File: src/rtl/flag_sequencer_if.sv
// Instruction and flag-side bus between the decode/execute stages and the
// flag sequencer. The master drives requests and the slave is the sequencer.
interface flag_sequencer_if;
    logic       id_valid;
    logic [3:0] id_cond;
    logic       id_s;
    logic       id_ready;
    logic       issue_valid;
    logic       issue_exec;
    logic       flag_wb_valid;
    logic [3:0] flag_wb_data;
    logic       sr_wr_en;
    logic [3:0] sr_wr_data;
    logic       flush;
    logic [3:0] sr;
    logic [1:0] pending;
    logic [7:0] stall_cnt;
    logic       proto_err;

    modport master (
        output id_valid, id_cond, id_s, flag_wb_valid, flag_wb_data,
               sr_wr_en, sr_wr_data, flush,
        input  id_ready, issue_valid, issue_exec, sr, pending, stall_cnt,
               proto_err
    );

    modport slave (
        input  id_valid, id_cond, id_s, flag_wb_valid, flag_wb_data,
               sr_wr_en, sr_wr_data, flush,
        output id_ready, issue_valid, issue_exec, sr, pending, stall_cnt,
               proto_err
    );
endinterface

File: src/rtl/flag_sequencer.sv
// Condition-code sequencer: holds conditional instructions until in-flight
// flag-setters have returned their flags, then issues them to EXE.
module flag_sequencer (
    input logic           clk,
    input logic           rst_n,
    flag_sequencer_if.slave bus
);
    typedef enum logic {ST_RUN, ST_WAIT} state_t;

    state_t     state;
    state_t     next_state;
    logic [3:0] sr;
    logic [1:0] pending;
    logic [7:0] stall_cnt;
    logic       issue_valid;
    logic       issue_exec;
    logic       proto_err;

    logic [3:0] sr_eff;
    logic       cond_pass;
    logic       dec;
    logic [1:0] pend_after;
    logic       blocked;
    logic       accept;
    logic       stall_inc;

    // Flags returning this cycle are forwarded so a waiting instruction can
    // issue in the same cycle its producer completes.
    always_comb begin
        sr_eff = (bus.flag_wb_valid && pending != 2'd0) ? bus.flag_wb_data : sr;
        cond_pass = 1'b0;
        case (bus.id_cond)
            4'b0000: cond_pass = sr_eff[2];
            4'b0001: cond_pass = !sr_eff[2];
            4'b0010: cond_pass = sr_eff[1];
            4'b0011: cond_pass = !sr_eff[1];
            4'b0100: cond_pass = sr_eff[3];
            4'b0101: cond_pass = !sr_eff[3];
            4'b0110: cond_pass = sr_eff[0];
            4'b0111: cond_pass = !sr_eff[0];
            4'b1000: cond_pass = sr_eff[1] && !sr_eff[2];
            4'b1001: cond_pass = !sr_eff[1] || sr_eff[2];
            4'b1010: cond_pass = sr_eff[3] == sr_eff[0];
            4'b1011: cond_pass = sr_eff[3] != sr_eff[0];
            4'b1100: cond_pass = !sr_eff[2] && (sr_eff[3] == sr_eff[0]);
            4'b1101: cond_pass = sr_eff[2] || (sr_eff[3] != sr_eff[0]);
            4'b1110: cond_pass = 1'b1;
            default: cond_pass = 1'b0;
        endcase
    end

    always_comb begin
        dec        = bus.flag_wb_valid && pending != 2'd0 && !bus.flush;
        pend_after = pending - {1'b0, dec};
        blocked    = ((bus.id_cond[3:1] != 3'b111) && pend_after != 2'd0)
                   || (bus.id_s && pend_after == 2'd3);
        accept     = bus.id_valid && !bus.flush && !blocked;
    end

    always_ff @(posedge clk or negedge rst_n) begin
        if (!rst_n) begin
            state <= ST_RUN;
        end else begin
            state <= next_state;
        end
    end

    always_comb begin
        next_state = state;
        case (state)
            ST_RUN:  if (bus.id_valid && blocked && !bus.flush) next_state = ST_WAIT;
            ST_WAIT: if (accept || !bus.id_valid || bus.flush) next_state = ST_RUN;
            default: next_state = ST_RUN;
        endcase
    end

    always_comb begin
        stall_inc = (state == ST_WAIT) || (next_state == ST_WAIT);
    end

    // Flag writeback outranks a direct write; a failed-condition flag-setter
    // never commits, so it does not count as outstanding.
    always_ff @(posedge clk or negedge rst_n) begin
        if (!rst_n) begin
            sr          <= 4'b0000;
            pending     <= 2'd0;
            issue_valid <= 1'b0;
            issue_exec  <= 1'b0;
            stall_cnt   <= 8'd0;
            proto_err   <= 1'b0;
        end else begin
            issue_valid <= accept;
            issue_exec  <= accept && cond_pass;
            if (bus.flush) begin
                pending <= 2'd0;
            end else begin
                pending <= pend_after + {1'b0, accept && bus.id_s && cond_pass};
            end
            if (dec) begin
                sr <= bus.flag_wb_data;
            end else if (bus.sr_wr_en && pending == 2'd0) begin
                sr <= bus.sr_wr_data;
            end
            if ((bus.flag_wb_valid && pending == 2'd0 && !bus.flush)
                || (bus.sr_wr_en && pending != 2'd0)) begin
                proto_err <= 1'b1;
            end
            if (stall_inc && stall_cnt != 8'hFF) begin
                stall_cnt <= stall_cnt + 8'd1;
            end
        end
    end

    assign bus.id_ready    = !bus.flush && !blocked;
    assign bus.issue_valid = issue_valid;
    assign bus.issue_exec  = issue_exec;
    assign bus.sr          = sr;
    assign bus.pending     = pending;
    assign bus.stall_cnt   = stall_cnt;
    assign bus.proto_err   = proto_err;
endmodule

File: src/flat_wrapper.sv
// flat-port wrapper written by rule: the top's interface ports become plain ports
module flag_sequencer_flat 
  (clk, rst_n, bus_id_valid, bus_id_cond, bus_id_s, bus_flag_wb_valid, bus_flag_wb_data, bus_sr_wr_en, bus_sr_wr_data, bus_flush, bus_id_ready, bus_issue_valid, bus_issue_exec, bus_sr, bus_pending, bus_stall_cnt, bus_proto_err);
  flag_sequencer_if bus_i ();
  input logic clk;
  input logic rst_n;
  input wire logic [$bits(bus_i.id_valid)-1:0] bus_id_valid;
  input wire logic [$bits(bus_i.id_cond)-1:0] bus_id_cond;
  input wire logic [$bits(bus_i.id_s)-1:0] bus_id_s;
  input wire logic [$bits(bus_i.flag_wb_valid)-1:0] bus_flag_wb_valid;
  input wire logic [$bits(bus_i.flag_wb_data)-1:0] bus_flag_wb_data;
  input wire logic [$bits(bus_i.sr_wr_en)-1:0] bus_sr_wr_en;
  input wire logic [$bits(bus_i.sr_wr_data)-1:0] bus_sr_wr_data;
  input wire logic [$bits(bus_i.flush)-1:0] bus_flush;
  output wire logic [$bits(bus_i.id_ready)-1:0] bus_id_ready;
  output wire logic [$bits(bus_i.issue_valid)-1:0] bus_issue_valid;
  output wire logic [$bits(bus_i.issue_exec)-1:0] bus_issue_exec;
  output wire logic [$bits(bus_i.sr)-1:0] bus_sr;
  output wire logic [$bits(bus_i.pending)-1:0] bus_pending;
  output wire logic [$bits(bus_i.stall_cnt)-1:0] bus_stall_cnt;
  output wire logic [$bits(bus_i.proto_err)-1:0] bus_proto_err;
  assign bus_i.id_valid = bus_id_valid;
  assign bus_i.id_cond = bus_id_cond;
  assign bus_i.id_s = bus_id_s;
  assign bus_i.flag_wb_valid = bus_flag_wb_valid;
  assign bus_i.flag_wb_data = bus_flag_wb_data;
  assign bus_i.sr_wr_en = bus_sr_wr_en;
  assign bus_i.sr_wr_data = bus_sr_wr_data;
  assign bus_i.flush = bus_flush;
  assign bus_id_ready = bus_i.id_ready;
  assign bus_issue_valid = bus_i.issue_valid;
  assign bus_issue_exec = bus_i.issue_exec;
  assign bus_sr = bus_i.sr;
  assign bus_pending = bus_i.pending;
  assign bus_stall_cnt = bus_i.stall_cnt;
  assign bus_proto_err = bus_i.proto_err;
  flag_sequencer u_core (.clk(clk), .rst_n(rst_n), .bus(bus_i));
endmodule
File: config.mk
export PLATFORM = ihp-sg13g2
export DESIGN_NAME = flag_sequencer_flat
export DESIGN_NICKNAME = d
export VERILOG_FILES = /design/src/rtl/flag_sequencer_if.sv /design/src/rtl/flag_sequencer.sv /design/src/flat_wrapper.sv
export SDC_FILE = /design/constraint.sdc
export NUM_CORES = 1
export LEC_CHECK = 0
export BUFFER_PORTS_ARGS = -buffer_cell sg13g2_buf_2
export CAP_MARGIN = 40
export CORE_MARGIN = 22
export CORE_UTILIZATION = 35
export CTS_CLUSTER_DIAMETER = 200
export CTS_CLUSTER_SIZE = 8
export DETAILED_ROUTE_END_ITERATION = 7
export PLACE_DENSITY_LB_ADDON = 0.1
export REMOVE_ABC_BUFFERS = 1
export SLEW_MARGIN = 40
export SYNTH_ARGS = -nofsm -noshare
export SYNTH_HDL_FRONTEND = slang
export SYNTH_SLANG_ARGS = --single-unit
File: constraint.sdc
create_clock -name clk -period 1.7 [get_ports clk]
set_clock_uncertainty 0.05 [all_clocks]
set_input_delay 0.34 -clock clk [delete_from_list [all_inputs] [get_ports clk]]
set_output_delay 0.34 -clock clk [all_outputs]
set_load 0.03 [all_outputs]
=== Word level (Yosys, flattened, before mapping) ===
Index checks and enable logic that the tools add are counted.

* Output and inout port bits: 18
* Logic and storage cells: 76
* Input port bits: 19
* Bits in registers: 18

* Eq/ne operators: 19
* Bitwise logic cells: 1
* Mux-type cells: 8
* Add/subtract/negate cells: 3
* Reduce and logical (&&, ||, !) cells: 38

{| class="wikitable"
|+ Operator list
! operator !! number
|-
| 4-bit equality test, second input constant || 7
|-
| 1-bit logical AND || 19
|-
| 4-bit by 3-bit equality test with 1-bit output, second input constant || 4
|-
| 1-bit one-hot mux with 15 select lines || 1
|-
| 4-bit two-way mux || 3
|-
| 8-bit by 1-bit adder with 8-bit output, second input constant || 1
|-
| 4-bit by 2-bit equality test with 1-bit output, second input constant || 2
|-
| 8-bit != test, second input constant || 1
|-
| 1-bit zero test || 7
|-
| 1-bit logical OR || 7
|-
| 2-bit nonzero test || 3
|-
| 4-bit by 1-bit equality test with 1-bit output, second input constant || 1
|-
| 4-bit zero test || 1
|-
| 3-bit != test, second input constant || 1
|-
| 2-bit by 1-bit adder with 2-bit output || 1
|-
| 2-bit equality test, second input constant || 1
|-
| 2-bit zero test || 1
|-
| 1-bit two-way mux || 2
|-
| 2-bit two-way mux || 1
|-
| 1-bit one-hot mux with 2 select lines || 1
|-
| 2-bit by 1-bit subtractor with 2-bit output || 1
|-
| 1-bit equality test || 1
|-
| 1-bit != test || 1
|-
| 1-bit inverter || 1
|}

=== Depth between registers and ports, before layout ===
Gate-level depths: netlist of run 1.

* Depth after elaboration: 15
* Gate-level depth with buffers: 7
* Gate-level depth less buffers: 6

=== Least setup slack after synthesis of run 1 ===
No wires, ideal clock.

* Path type: input -> register
* From: input bus_id_cond[1]
* To: register u_core.stall_cnt[4], in the netlist u_core.bus.stall_cnt[4]
* Setup time: 0.126 ns
* Path slack: 0.168 ns
* Data arrival time: 1.355 ns
* Required time: 1.524 ns
* Path buffers: 1
* Stages: 7
* Cell sequence: buf_8 > and3_1 > a221oi_1 > o21ai_1 > a221oi_1 > nand3_1 > xnor2_1

* Cells in the longest elaborated chain, start to end: 11
* Elaborated cells between the ends (all ways): 14
* Those cells by class: eq/ne: 1; mux: 3; reduce/logical: 10

{| class="wikitable"
|+ Ends and longest elaborated chain
! element !! RTL line !! text
|-
| start: declaration || flat_wrapper.sv:8 || <nowiki>input wire logic [$bits(bus_i.id_cond)-1:0] bus_id_cond;</nowiki>
|-
| 3-bit != test * || flag_sequencer.sv:55 || <nowiki>blocked = ((bus.id_cond[3:1] != 3'b111) && pend_after != 2'd0)</nowiki>
|-
| 1-bit logical AND * || flag_sequencer.sv:55 ||
|-
| 1-bit logical OR * || flag_sequencer.sv:56 || <nowiki>|| (bus.id_s && pend_after == 2'd3);</nowiki>
|-
| 1-bit zero test || flag_sequencer.sv:57 || <nowiki>accept = bus.id_valid && !bus.flush && !blocked;</nowiki>
|-
| 1-bit logical AND || flag_sequencer.sv:57 ||
|-
| 1-bit logical OR (2 in series) || flag_sequencer.sv:72 || <nowiki>ST_WAIT: if (accept || !bus.id_valid || bus.flush) next_state = ST_RUN;</nowiki>
|-
| 1-bit two-way mux || flag_sequencer.sv:72 ||
|-
| 1-bit one-hot mux with 2 select lines * || flag_sequencer.sv:70 || <nowiki>case (state)</nowiki>
|-
| 1-bit logical OR * || flag_sequencer.sv:78 || <nowiki>stall_inc = (state == ST_WAIT) || (next_state == ST_WAIT);</nowiki>
|-
| 1-bit logical AND * || flag_sequencer.sv:108 || <nowiki>if (stall_inc && stall_cnt != 8'hFF) begin</nowiki>
|-
| end signal: assignment || flag_sequencer.sv:109 || <nowiki>stall_cnt <= stall_cnt + 8'd1;</nowiki>
|-
| end: declaration || flag_sequencer.sv:14 || <nowiki>logic [7:0] stall_cnt;</nowiki>
|}

Mark *: on every way between the ends. The rest lies on a longest branch, timed or not.
A chain may end at the register's enable or synchronous reset.

=== Final worst setup path of run 1 ===
* From: register u_core.pending[1], in the netlist u_core.bus.pending[1]
* To: register u_core.pending[0], in the netlist u_core.bus.pending[0]

* Cells in the longest elaborated chain, start to end: 13
* Elaborated cells between the ends (all ways): 27
* Those cells by class: add/sub: 2; eq/ne: 3; mux: 3; reduce/logical: 19

{| class="wikitable"
|+ Ends and longest elaborated chain
! element !! RTL line !! text
|-
| start: declaration || flag_sequencer.sv:13 || <nowiki>logic [1:0] pending;</nowiki>
|-
| start signal: assignment || flag_sequencer.sv:97 || <nowiki>pending <= pend_after + {1'b0, accept && bus.id_s && cond_pass};</nowiki>
|-
| 2-bit nonzero test || flag_sequencer.sv:30, flag_sequencer.sv:53 ||
|-
| 1-bit logical AND || flag_sequencer.sv:30, flag_sequencer.sv:53 ||
|-
| 1-bit logical AND || flag_sequencer.sv:53 || <nowiki>dec = bus.flag_wb_valid && pending != 2'd0 && !bus.flush;</nowiki>
|-
| 2-bit by 1-bit subtractor with 2-bit output || flag_sequencer.sv:54 || <nowiki>pend_after = pending - {1'b0, dec};</nowiki>
|-
| 2-bit equality test or 2-bit nonzero test (tied branches) || flag_sequencer.sv:56, flag_sequencer.sv:55 ||
|-
| 1-bit logical AND (on tied branches) || flag_sequencer.sv:56, flag_sequencer.sv:55 ||
|-
| 1-bit logical OR || flag_sequencer.sv:56 ||
|-
| 1-bit zero test || flag_sequencer.sv:57 ||
|-
| 1-bit logical AND || flag_sequencer.sv:57 ||
|-
| 1-bit logical AND (2 in series) || flag_sequencer.sv:97 ||
|-
| 2-bit by 1-bit adder with 2-bit output * || flag_sequencer.sv:97 ||
|-
| 2-bit two-way mux * || flag_sequencer.sv:94 || <nowiki>if (bus.flush) begin</nowiki>
|}

Marked as above.

==> results of run 1 <==
==> registers in the layout, summed over array words and instances (netlist names) <==
signal	flops
u_core.bus.issue_exec	1
u_core.bus.issue_valid	1
u_core.bus.pending	2
u_core.bus.proto_err	1
u_core.bus.sr	4
u_core.bus.stall_cnt	8
u_core.state	1
==> report_power, final <==
group          internal, mW  total [mW]  switching, mW
combinational         0.113       0.259          0.146
clock                 0.111       0.204         0.0927
sequential            0.647       0.687         0.0399
==> path summary, 6_finish.rpt <==
| path | end | depth (start not counted) |
|---|---|---|
| setup / recovery | u_core.bus.pending[0]$_DFF_PN0_ | 6 |
| hold / removal | u_core.bus.stall_cnt[4]$_DFFE_PN0P_ | 1 |
| setup reg to reg | u_core.bus.pending[0]$_DFF_PN0_ | 6 |
| hold reg to reg | u_core.bus.stall_cnt[4]$_DFFE_PN0P_ | 1 |
| max in group asynchronous | u_core.bus.stall_cnt[4]$_DFFE_PN0P_ | 2 |
| min in group asynchronous | u_core.bus.stall_cnt[0]$_DFFE_PN0P_ | 1 |
==> worst reg2reg max path, stage by stage, from the launching register on <==
cell and delay, ns:
dfrbpq_1 0.21, o21ai_1 0.32, mux2_1 0.24, a21oi_1 0.13
or4_1 0.13, and4_1 0.18, mux2_1 0.16
==> cell families after synthesis <==
group                     share of synthesized area [%]
AOI/OAI and AO/OA                                  10.9
xor gates and xnor gates                           7.23
buffers and inverters                              3.97
DFF                                                43.9
muxes                                              11.3
and+or+nand+nor                                    22.7
==> per-layer routing <==
metal / GRT usage [%] / vias up / part of all wire, %
Metal3: 6.88 / 10 / 48
Metal1: - / 525 / -
Metal4: 0 / 0 / 1.2
Metal2: 9.40 / 409 / 51
Metal5: 0 / - / 0
==> layout by cell type, fill, tap and decap left out <==
cell type  count
buf_2         36
dfrbpq_1      18
nor2_1        11
nand2_1        9
inv_1          9
a21oi_1        9
nor2b_1        8
o21ai_1        8
xnor2_1        8
buf_1          7
mux2_1         6
buf_4          5
mux2_2         4
or2_1          3
nand2b_1       3
nand3b_1       3
nand3_1        3
a221oi_1       2
and2_1         2
xor2_1         2
a21o_1         2
inv_4          1
and3_1         1
or2_2          1
or3_2          1
mux4_1         1
or3_1          1
or4_1          1
nor4_1         1
and4_1         1
nor3_1         1
a22oi_1        1
==> cell type report <==
cell class,instances,area share [%]
multi-input combinational,93,42.9
sequential,18,36.2
timing repair buffer,43,15.5
clock buffer,5,2.98
inverter,8,2.01
clock inverter,2,0.446
==> through the flow <==
stage / setup WS, ns / hold slack (ns) / cell area, sq um / utilization (%)
after floorplan: 0.204 / 0.309 / 1980 / -
after global placement: 0.0978 / 0.233 / 2360 / 43.5
after detailed placement: 0.0910 / 0.237 / 2360 / 43.5
after CTS: 0.139 / 0.249 / 2440 / 45.1
after global routing: 0.0217 / 0.269 / 2440 / 45.1
final: 0.156 / 0.242 / 2440 / 45.1
==> impl_metrics.tcl, run 1 <==
set metrics [dict create \
    area.growth.synth_to_final_pct 21.4 \
    tightest_slew_ns 0.362 \
    dieArea_sq_um 14300 \
    path_delay_family "compound AO/OA/AOI/OAI gates" \
    clkTransAtPathRegs_ns 0.04 \
    multi_input_area_sq_um 1050 \
    gp_congestion 0.526 \
    min_from "u_core.bus.stall_cnt[4]$_DFFE_PN0P_" \
    period_minus_slack_ns 1.54 \
    drt_iter0_markers 37 \
    vias 944 \
    antenna_left 0 \
    route.metal4.wl_um 47 \
    coreArea_sq_um 5410 \
    viasPerCell 5.59 \
    drc 0 \
    grt_max_degree 9 \
    p_total_mw 1.15 \
    critical_path_buf_inv_count 0 \
    required_ns 1.72 \
    wl_metal3_um 1880 \
    synth.most_common_cell "dfrbpq_1" \
    holdBufCountCts 0 \
    place_hpwl_um 3370 \
    end_kind "flip-flop" \
    drv_fanout 0 \
    ys_ff_latch 18 \
    synth_cells 121 \
    regArea_sq_um 882 \
    n_antenna_cell 0 \
    dr.pass1.iters 4 \
    layout-drive-gt1-share_pct 28.4 \
    yosysWarnings 1 \
    io_buffers 36 \
    postSynthAreaPerCell_sq_um 16.6 \
    min_path_type "reg -> reg" \
    hold_viol 0 \
    worst_path_most_repeated_cell "mux2_1" \
    crit_path_max_incr_delay_ns 0.32 \
    r2r_setup_slack_ns 0.16 \
    num_io_pins 37 \
    cts_resized 0 \
    grt_pass1_wl_um 6180 \
    nFillCells 351 \
    outcome "finished clean" \
    cts_setup_buffers 0 \
    timing.critical_path.fanout_max 5 \
    startpoint "u_core.bus.pending[1]$_DFF_PN0_" \
    power.leakage_nw 195 \
    crit_path_top_delay_cell "o21ai_1" \
    drt-metal2-wl_um 2020 \
    crit_type "reg -> reg" \
    finalSetupTns_ns 0 \
    worstSkewPairLatency_ns 0.18 \
    cts_made_buffers 5 \
    start_kind "flip-flop" \
    die_width_um 120 \
    timing.fmax_mhz 648 \
    grt_pass1_vias 1006 \
    antenna_found_initial 0 \
    num_tap_cells 0 \
    synth_top_cell_area_share_pct 43.9 \
    yosysTopAreaCell "dfrbpq_1" \
    drt_wl_total_um 3950 \
    start_util_pct 37.1 \
    final-setup-viol-count 0 \
    synthTopCellsByArea "dfrbpq_1, xnor2_1, mux2_1" \
    finalNetCount 188 \
    relSlewSlack_pct 85.6 \
    rsz0062_at_grt "no" \
    arrival_ns 1.56 \
    vdd.ir_drop.worst_mv 2.08 \
    cts_tree "built" \
    ys.flop_type "dfrbpq_1" \
    yosysUniqueCellTypes 31 \
    netlist_area_sq_um 2010 \
    place_inst 162 \
    synth_common_cells "dfrbpq_1, nor2_1, a21oi_1, nand2_1" \
    row_count 19 \
    fin_cells 169 \
    overflow 0 \
    yosysSeqAreaShare_pct 43.9 \
    grt_util_all_layers_pct 3.99 \
    worstPathCellList "o21ai_1, mux2_1, a21oi_1, or4_1, and4_1, mux2_1" \
    power_density_nw_per_um2 472 \
    cap_viol_max_count 0 \
    cts.sinks 18 \
    min_period_over_period_pct 90.8 \
    die_y_um 120 \
    detail_route.wl_per_cell_um 23.4 \
    htreeDepth 2 \
    cts-root-buf "buf_4" \
    reg2reg_from "u_core.bus.pending[1]$_DFF_PN0_" \
    slew_violations 0 \
    clockBufferDepth 2 \
]
Power figures use the tool's default switching activity.
==> run 2: changes to the inputs <==
- clock period: 1.7 -> 2 ns (I/O delays scaled with it)
==> run 2 against run 1 <==
- clock power is 15% lower
- design area down 1.5%
- sequential cell count is the same
- register-to-register slack gained 0.27 ns
- sequential share of layout area up 0.55 points
- via count shrank 3.7%
- utilization is 0.67 points lower
- count of clock-buffer cells in the layout unchanged
- first-iteration DRC count increased by 14%
- die area is the same
- non-clock buffer count decreased by 5
- critical path type is now in -> out
- highest routed layer unchanged
==> impl_metrics.tcl, run 2 (synthesis results as in run 1) <==
set metrics [dict create \
    outcome "finished clean" \
    drt_iter0_markers 42 \
    cp-endpoint "bus_id_ready" \
    drv_fanout 0 \
    r2r_setup_slack_ns 0.43 \
    holdBufCountCts 0 \
    layout_common_cells "buf_2, dfrbpq_1, nor2_1" \
    rsz0062_at_grt "no" \
    drc 0 \
    num_io_pins 37 \
    grt_pass1_wl_um 6050 \
    antenna_found_initial 0 \
    worst_path_most_repeated_cell "buf_2" \
    relSlewSlack_pct 86.8 \
    start_util_pct 37.1 \
    timing.hold.ws_ns 0.243 \
    hold_viol 0 \
    timing.fmax_mhz 627 \
    clkTransAtPathRegs_ns 0.04 \
    start_kind "input pin" \
    row_count 19 \
    grt_max_degree 9 \
    cap_viol_max_count 0 \
    n_antenna_cell 0 \
    worst-path-stages 6 \
    die_width_um 120 \
    fin_cells 164 \
    detail_route.wl_per_cell_um 23.4 \
    period_minus_slack_ns 1.59 \
    final-setup-viol-count 0 \
    area.growth.synth_to_final_pct 19.6 \
    crit_path_max_incr_delay_ns 0.22 \
    min_path_type "reg -> reg" \
    crit_path_top_delay_cell "a221oi_1" \
    cts-root-buf "buf_4" \
    startpoint "bus_id_cond[1]" \
    required_ns 1.55 \
    dr.pass1.iters 3 \
    worstPathCellList "buf_2, and3_1, a221oi_1, or2_2, nor2_1, buf_2" \
    tightest_slew_ns 0.332 \
    slew_violations 0 \
    cts_tree "built" \
    place_hpwl_um 3280 \
    critical_path_buf_inv_count 2 \
    power.leakage_nw 194 \
    htreeDepth 2 \
    drt_wl_total_um 3830 \
    vias 909 \
    reg2reg_from "u_core.bus.pending[1]$_DFF_PN0_" \
    layout_commonest_cell "buf_2" \
    min_period_over_period_pct 79.7 \
    regMostFlops "u_core.bus.stall_cnt" \
    cts.sinks 18 \
    wl_metal3_um 1830 \
    gp_congestion 0.523 \
    layout-drive-gt1-share_pct 29.3 \
    arrival_ns 1.14 \
    r2r_end "u_core.bus.pending[0]$_DFF_PN0_" \
    place_inst 157 \
    die_y_um 120 \
    clockBufferDepth 2 \
    overflow 0 \
    route.metal4.wl_um 15 \
    cts_made_buffers 5 \
    num_tap_cells 0 \
    power_density_nw_per_um2 405 \
    r2r_cells 6 \
    dieArea_sq_um 14300 \
    io_buffers 36 \
    worstSkewPairLatency_ns 0.18 \
    vdd.ir_drop.worst_mv 2.58 \
    finalNetCount 183 \
    drt-metal2-wl_um 1990 \
    cts_setup_buffers 0 \
    grt_util_all_layers_pct 3.90 \
    coreArea_sq_um 5410 \
    finalSetupTns_ns 0 \
    viasPerCell 5.54 \
    reg_top3 "u_core.bus.stall_cnt: 8 flops, u_core.bus.sr: 4 flops, u_core.bus.pending: 2 flops" \
    timing.critical_path.fanout_max 7 \
    largest_reg_flops 8 \
    grt_pass1_vias 991 \
    antenna_left 0 \
    cts_resized 0 \
    end_kind "output pin" \
    crit_type "in -> out" \
    path_delay_family "simple AND/OR/NAND/NOR gates" \
]
## run 2: metrics by stage
stage                     utilization (%)  power (mW)  worst slack, ns  cell area (sq um)
after floorplan                         -       0.721            0.486               1980
after global placement               42.8       0.806            0.255               2320
after detailed placement             42.8       0.810            0.228               2320
after CTS                            44.4       0.985            0.394               2400
after global routing                 44.4        1.02            0.307               2400
final                                44.4       0.973            0.405               2400
## run 2: power by group
part / internal [mW] / switching, mW / total (mW)
Sequential: 0.550 / 0.0334 / 0.583
Clock: 0.0947 / 0.0791 / 0.174
Combinational: 0.0945 / 0.121 / 0.216
## run 2: how the worst min path moves through the flow
stage | end | startpoint | depth (start not counted)
6_report | u_core.bus.stall_cnt[4]$_DFFE_PN0P_ | u_core.bus.stall_cnt[4]$_DFFE_PN0P_ | 1
5_1_grt | u_core.bus.stall_cnt[4]$_DFFE_PN0P_ | u_core.bus.stall_cnt[4]$_DFFE_PN0P_ | 1
4_1_cts | u_core.bus.stall_cnt[4]$_DFFE_PN0P_ | u_core.bus.stall_cnt[4]$_DFFE_PN0P_ | 1
3_5_place_dp | u_core.bus.stall_cnt[4]$_DFFE_PN0P_ | u_core.bus.stall_cnt[4]$_DFFE_PN0P_ | 1
3_3_place_gp | u_core.bus.stall_cnt[4]$_DFFE_PN0P_ | u_core.bus.stall_cnt[4]$_DFFE_PN0P_ | 1
2_1_floorplan | u_core.bus.stall_cnt[5]$_DFFE_PN0P_ | u_core.bus.stall_cnt[5]$_DFFE_PN0P_ | 1
## run 2: per-layer routing
layer   track usage (%)  up-vias  part of all wire, %
Metal2             9.40      389                   52
Metal4                0        0                 0.39
Metal1                -      518                    -
Metal3             6.55        2                   48
Metal5                0        -                    0
## run 2: cell type report
class / instances / area [sq um]
clock inverter: 2 / 10.9
fill: 359 / 3010
multi-input combinational: 93 / 1050
timing repair buffer: 38 / 341
inverter: 8 / 49.0
clock buffer: 5 / 72.6
sequential: 18 / 882
==> run 3: changes to the inputs <==
- clock period: 2 -> 1.6 ns (I/O delays scaled with it)
==> run 3 against run 2 <==
- first-iteration DRC count is 43% lower
- die area unchanged
- global-route usage up 0.30 points
- via count rose by 5.5%
- sequential power is 25% higher
- clock power is 29% higher
- largest cell class unchanged
==> impl_metrics.tcl, run 3 (synthesis results as in run 1) <==
set metrics [dict create \
    cts-root-buf "buf_4" \
    end_kind "output pin" \
    timing.fmax_mhz 689 \
    rsz0062_at_grt "no" \
    startpoint "u_core.bus.pending[0]$_DFF_PN0_" \
    fin_util_pct 45.8 \
    reg_top3 "u_core.bus.stall_cnt: 8 flops, u_core.bus.sr: 4 flops, u_core.bus.pending: 2 flops" \
    gp_congestion 0.523 \
    grt_util_all_layers_pct 4.20 \
    final-setup-viol-count 0 \
    holdBufCountCts 0 \
    timing.critical_path.fanout_max 4 \
    n_antenna_cell 0 \
    drt_iter0_markers 24 \
    clkTransAtPathRegs_ns 0.04 \
    area.growth.synth_to_final_pct 23.4 \
    htreeDepth 2 \
    layout_common_cells "buf_2, dfrbpq_1, nor2_1, buf_1" \
    largest_reg_flops 8 \
    cap_viol_max_count 0 \
    finalNetCount 193 \
    hold_viol 0 \
    clockBufferDepth 2 \
    dieArea_sq_um 14300 \
    crit_type "reg -> out" \
    period_minus_slack_ns 1.45 \
    vias 959 \
    viasPerCell 5.51 \
    tightest_slew_ns 0.308 \
    layout-drive-gt1-share_pct 28.7 \
    holdPathEnd "u_core.bus.stall_cnt[5]$_DFFE_PN0P_" \
    outcome "finished clean" \
    r2r_setup_slack_ns 0.23 \
    antenna_found_initial 0 \
    coreArea_sq_um 5410 \
    hold_depth 1 \
    vdd.ir_drop.worst_mv 3.03 \
    num_tap_cells 0 \
    place_hpwl_um 3440 \
    finalSetupTns_ns 0 \
    drt_wl_total_um 4120 \
    antenna_left 0 \
    r2r_end "u_core.bus.pending[0]$_DFF_PN0_" \
    io_buffers 36 \
    num_io_pins 37 \
    die_y_um 120 \
    arrival_ns 1.08 \
    power_density_nw_per_um2 498 \
    power.leakage_nw 193 \
    cts_tree "built" \
    relSlewSlack_pct 87.7 \
    dr.pass1.iters 4 \
    min_period_over_period_pct 90.7 \
    detail_route.wl_per_cell_um 23.7 \
    start_kind "flip-flop" \
    layout_commonest_cell "buf_2" \
    die_width_um 120 \
    slew_violations 0 \
    cts.sinks 18 \
    min_path_type "reg -> reg" \
    r2r_cells 7 \
    start_util_pct 37.1 \
    cts_made_buffers 5 \
    overflow 0 \
    regMostFlops "u_core.bus.stall_cnt" \
    required_ns 1.23 \
    worstSkewPairLatency_ns 0.19 \
    grt_max_degree 9 \
    drc 0 \
    reg2reg_from "u_core.bus.pending[1]$_DFF_PN0_" \
    min_from "u_core.bus.stall_cnt[5]$_DFFE_PN0P_" \
    drv_fanout 0 \
    grt_pass1_vias 1060 \
    row_count 19 \
    grt_pass1_wl_um 6410 \
]
==> run 3: worst max-delay path by stage <==
stage / end / slack (ns) / cells after the start
2_1_floorplan: u_core.bus.pending[0]$_DFF_PN0_ / 0.10 / 6
3_3_place_gp: u_core.bus.pending[0]$_DFF_PN0_ / 0.07 / 7
3_5_place_dp: u_core.bus.pending[0]$_DFF_PN0_ / 0.05 / 7
4_1_cts: u_core.bus.pending[0]$_DFF_PN0_ / 0.12 / 6
5_1_grt: bus_id_ready / 0.05 / 7
6_report: bus_id_ready / 0.15 / 7
==> run 3: cell type report <==
cell class / count / area [sq um]
clock buffers: 5 / 72.6
inverters: 8 / 49.0
clock inverters: 2 / 10.9
fillers: 343 / 2930
repair buffers: 48 / 417
multi-input cells: 93 / 1050
flip-flops and latches: 18 / 882
==> run 3: where the power goes <==
part / internal [mW] / switching [mW]
clock: 0.118 / 0.106
combinational: 0.122 / 0.158
sequential: 0.687 / 0.0433
total: 0.927 / 0.306
==> run 3: timing repair <==
action,in CTS,in global routing
gates resized for setup,0,0
endpoints found under the setup margin,0,1
setup buffers,0,1
==> run 3: per-stage QoR <==
| step | instance area [sq um] | hold slack (ns) | setup WS, ns | std cells | total power, mW |
|---|---|---|---|---|---|
| after floorplan | 1980 | 0.309 | 0.104 | 119 | 0.901 |
| after global placement | 2390 | 0.233 | 0.0659 | 166 | 1.01 |
| after detailed placement | 2390 | 0.238 | 0.0501 | 166 | 1.02 |
| after CTS | 2470 | 0.252 | 0.116 | 173 | 1.25 |
| after global routing | 2480 | 0.261 | 0.0535 | 174 | 1.29 |
| final | 2480 | 0.244 | 0.149 | 174 | 1.23 |
==> run 3: per-layer routing <==
metal   wire [um]  vias to the layer above  GRT usage (%)
Metal1          -                      536              -
Metal2       2110                      415           10.0
Metal3       1950                        8           7.16
Metal4         55                        0              0
Metal5          0                        -              0
==> run 3: critical path: stages (launching register included) <==
cell and delay, ns:
dfrbpq_1 0.20, buf_1 0.12, inv_1 0.06, a221oi_1 0.15, buf_1 0.13, or2_2 0.09, nor2_1 0.03, buf_2 0.11
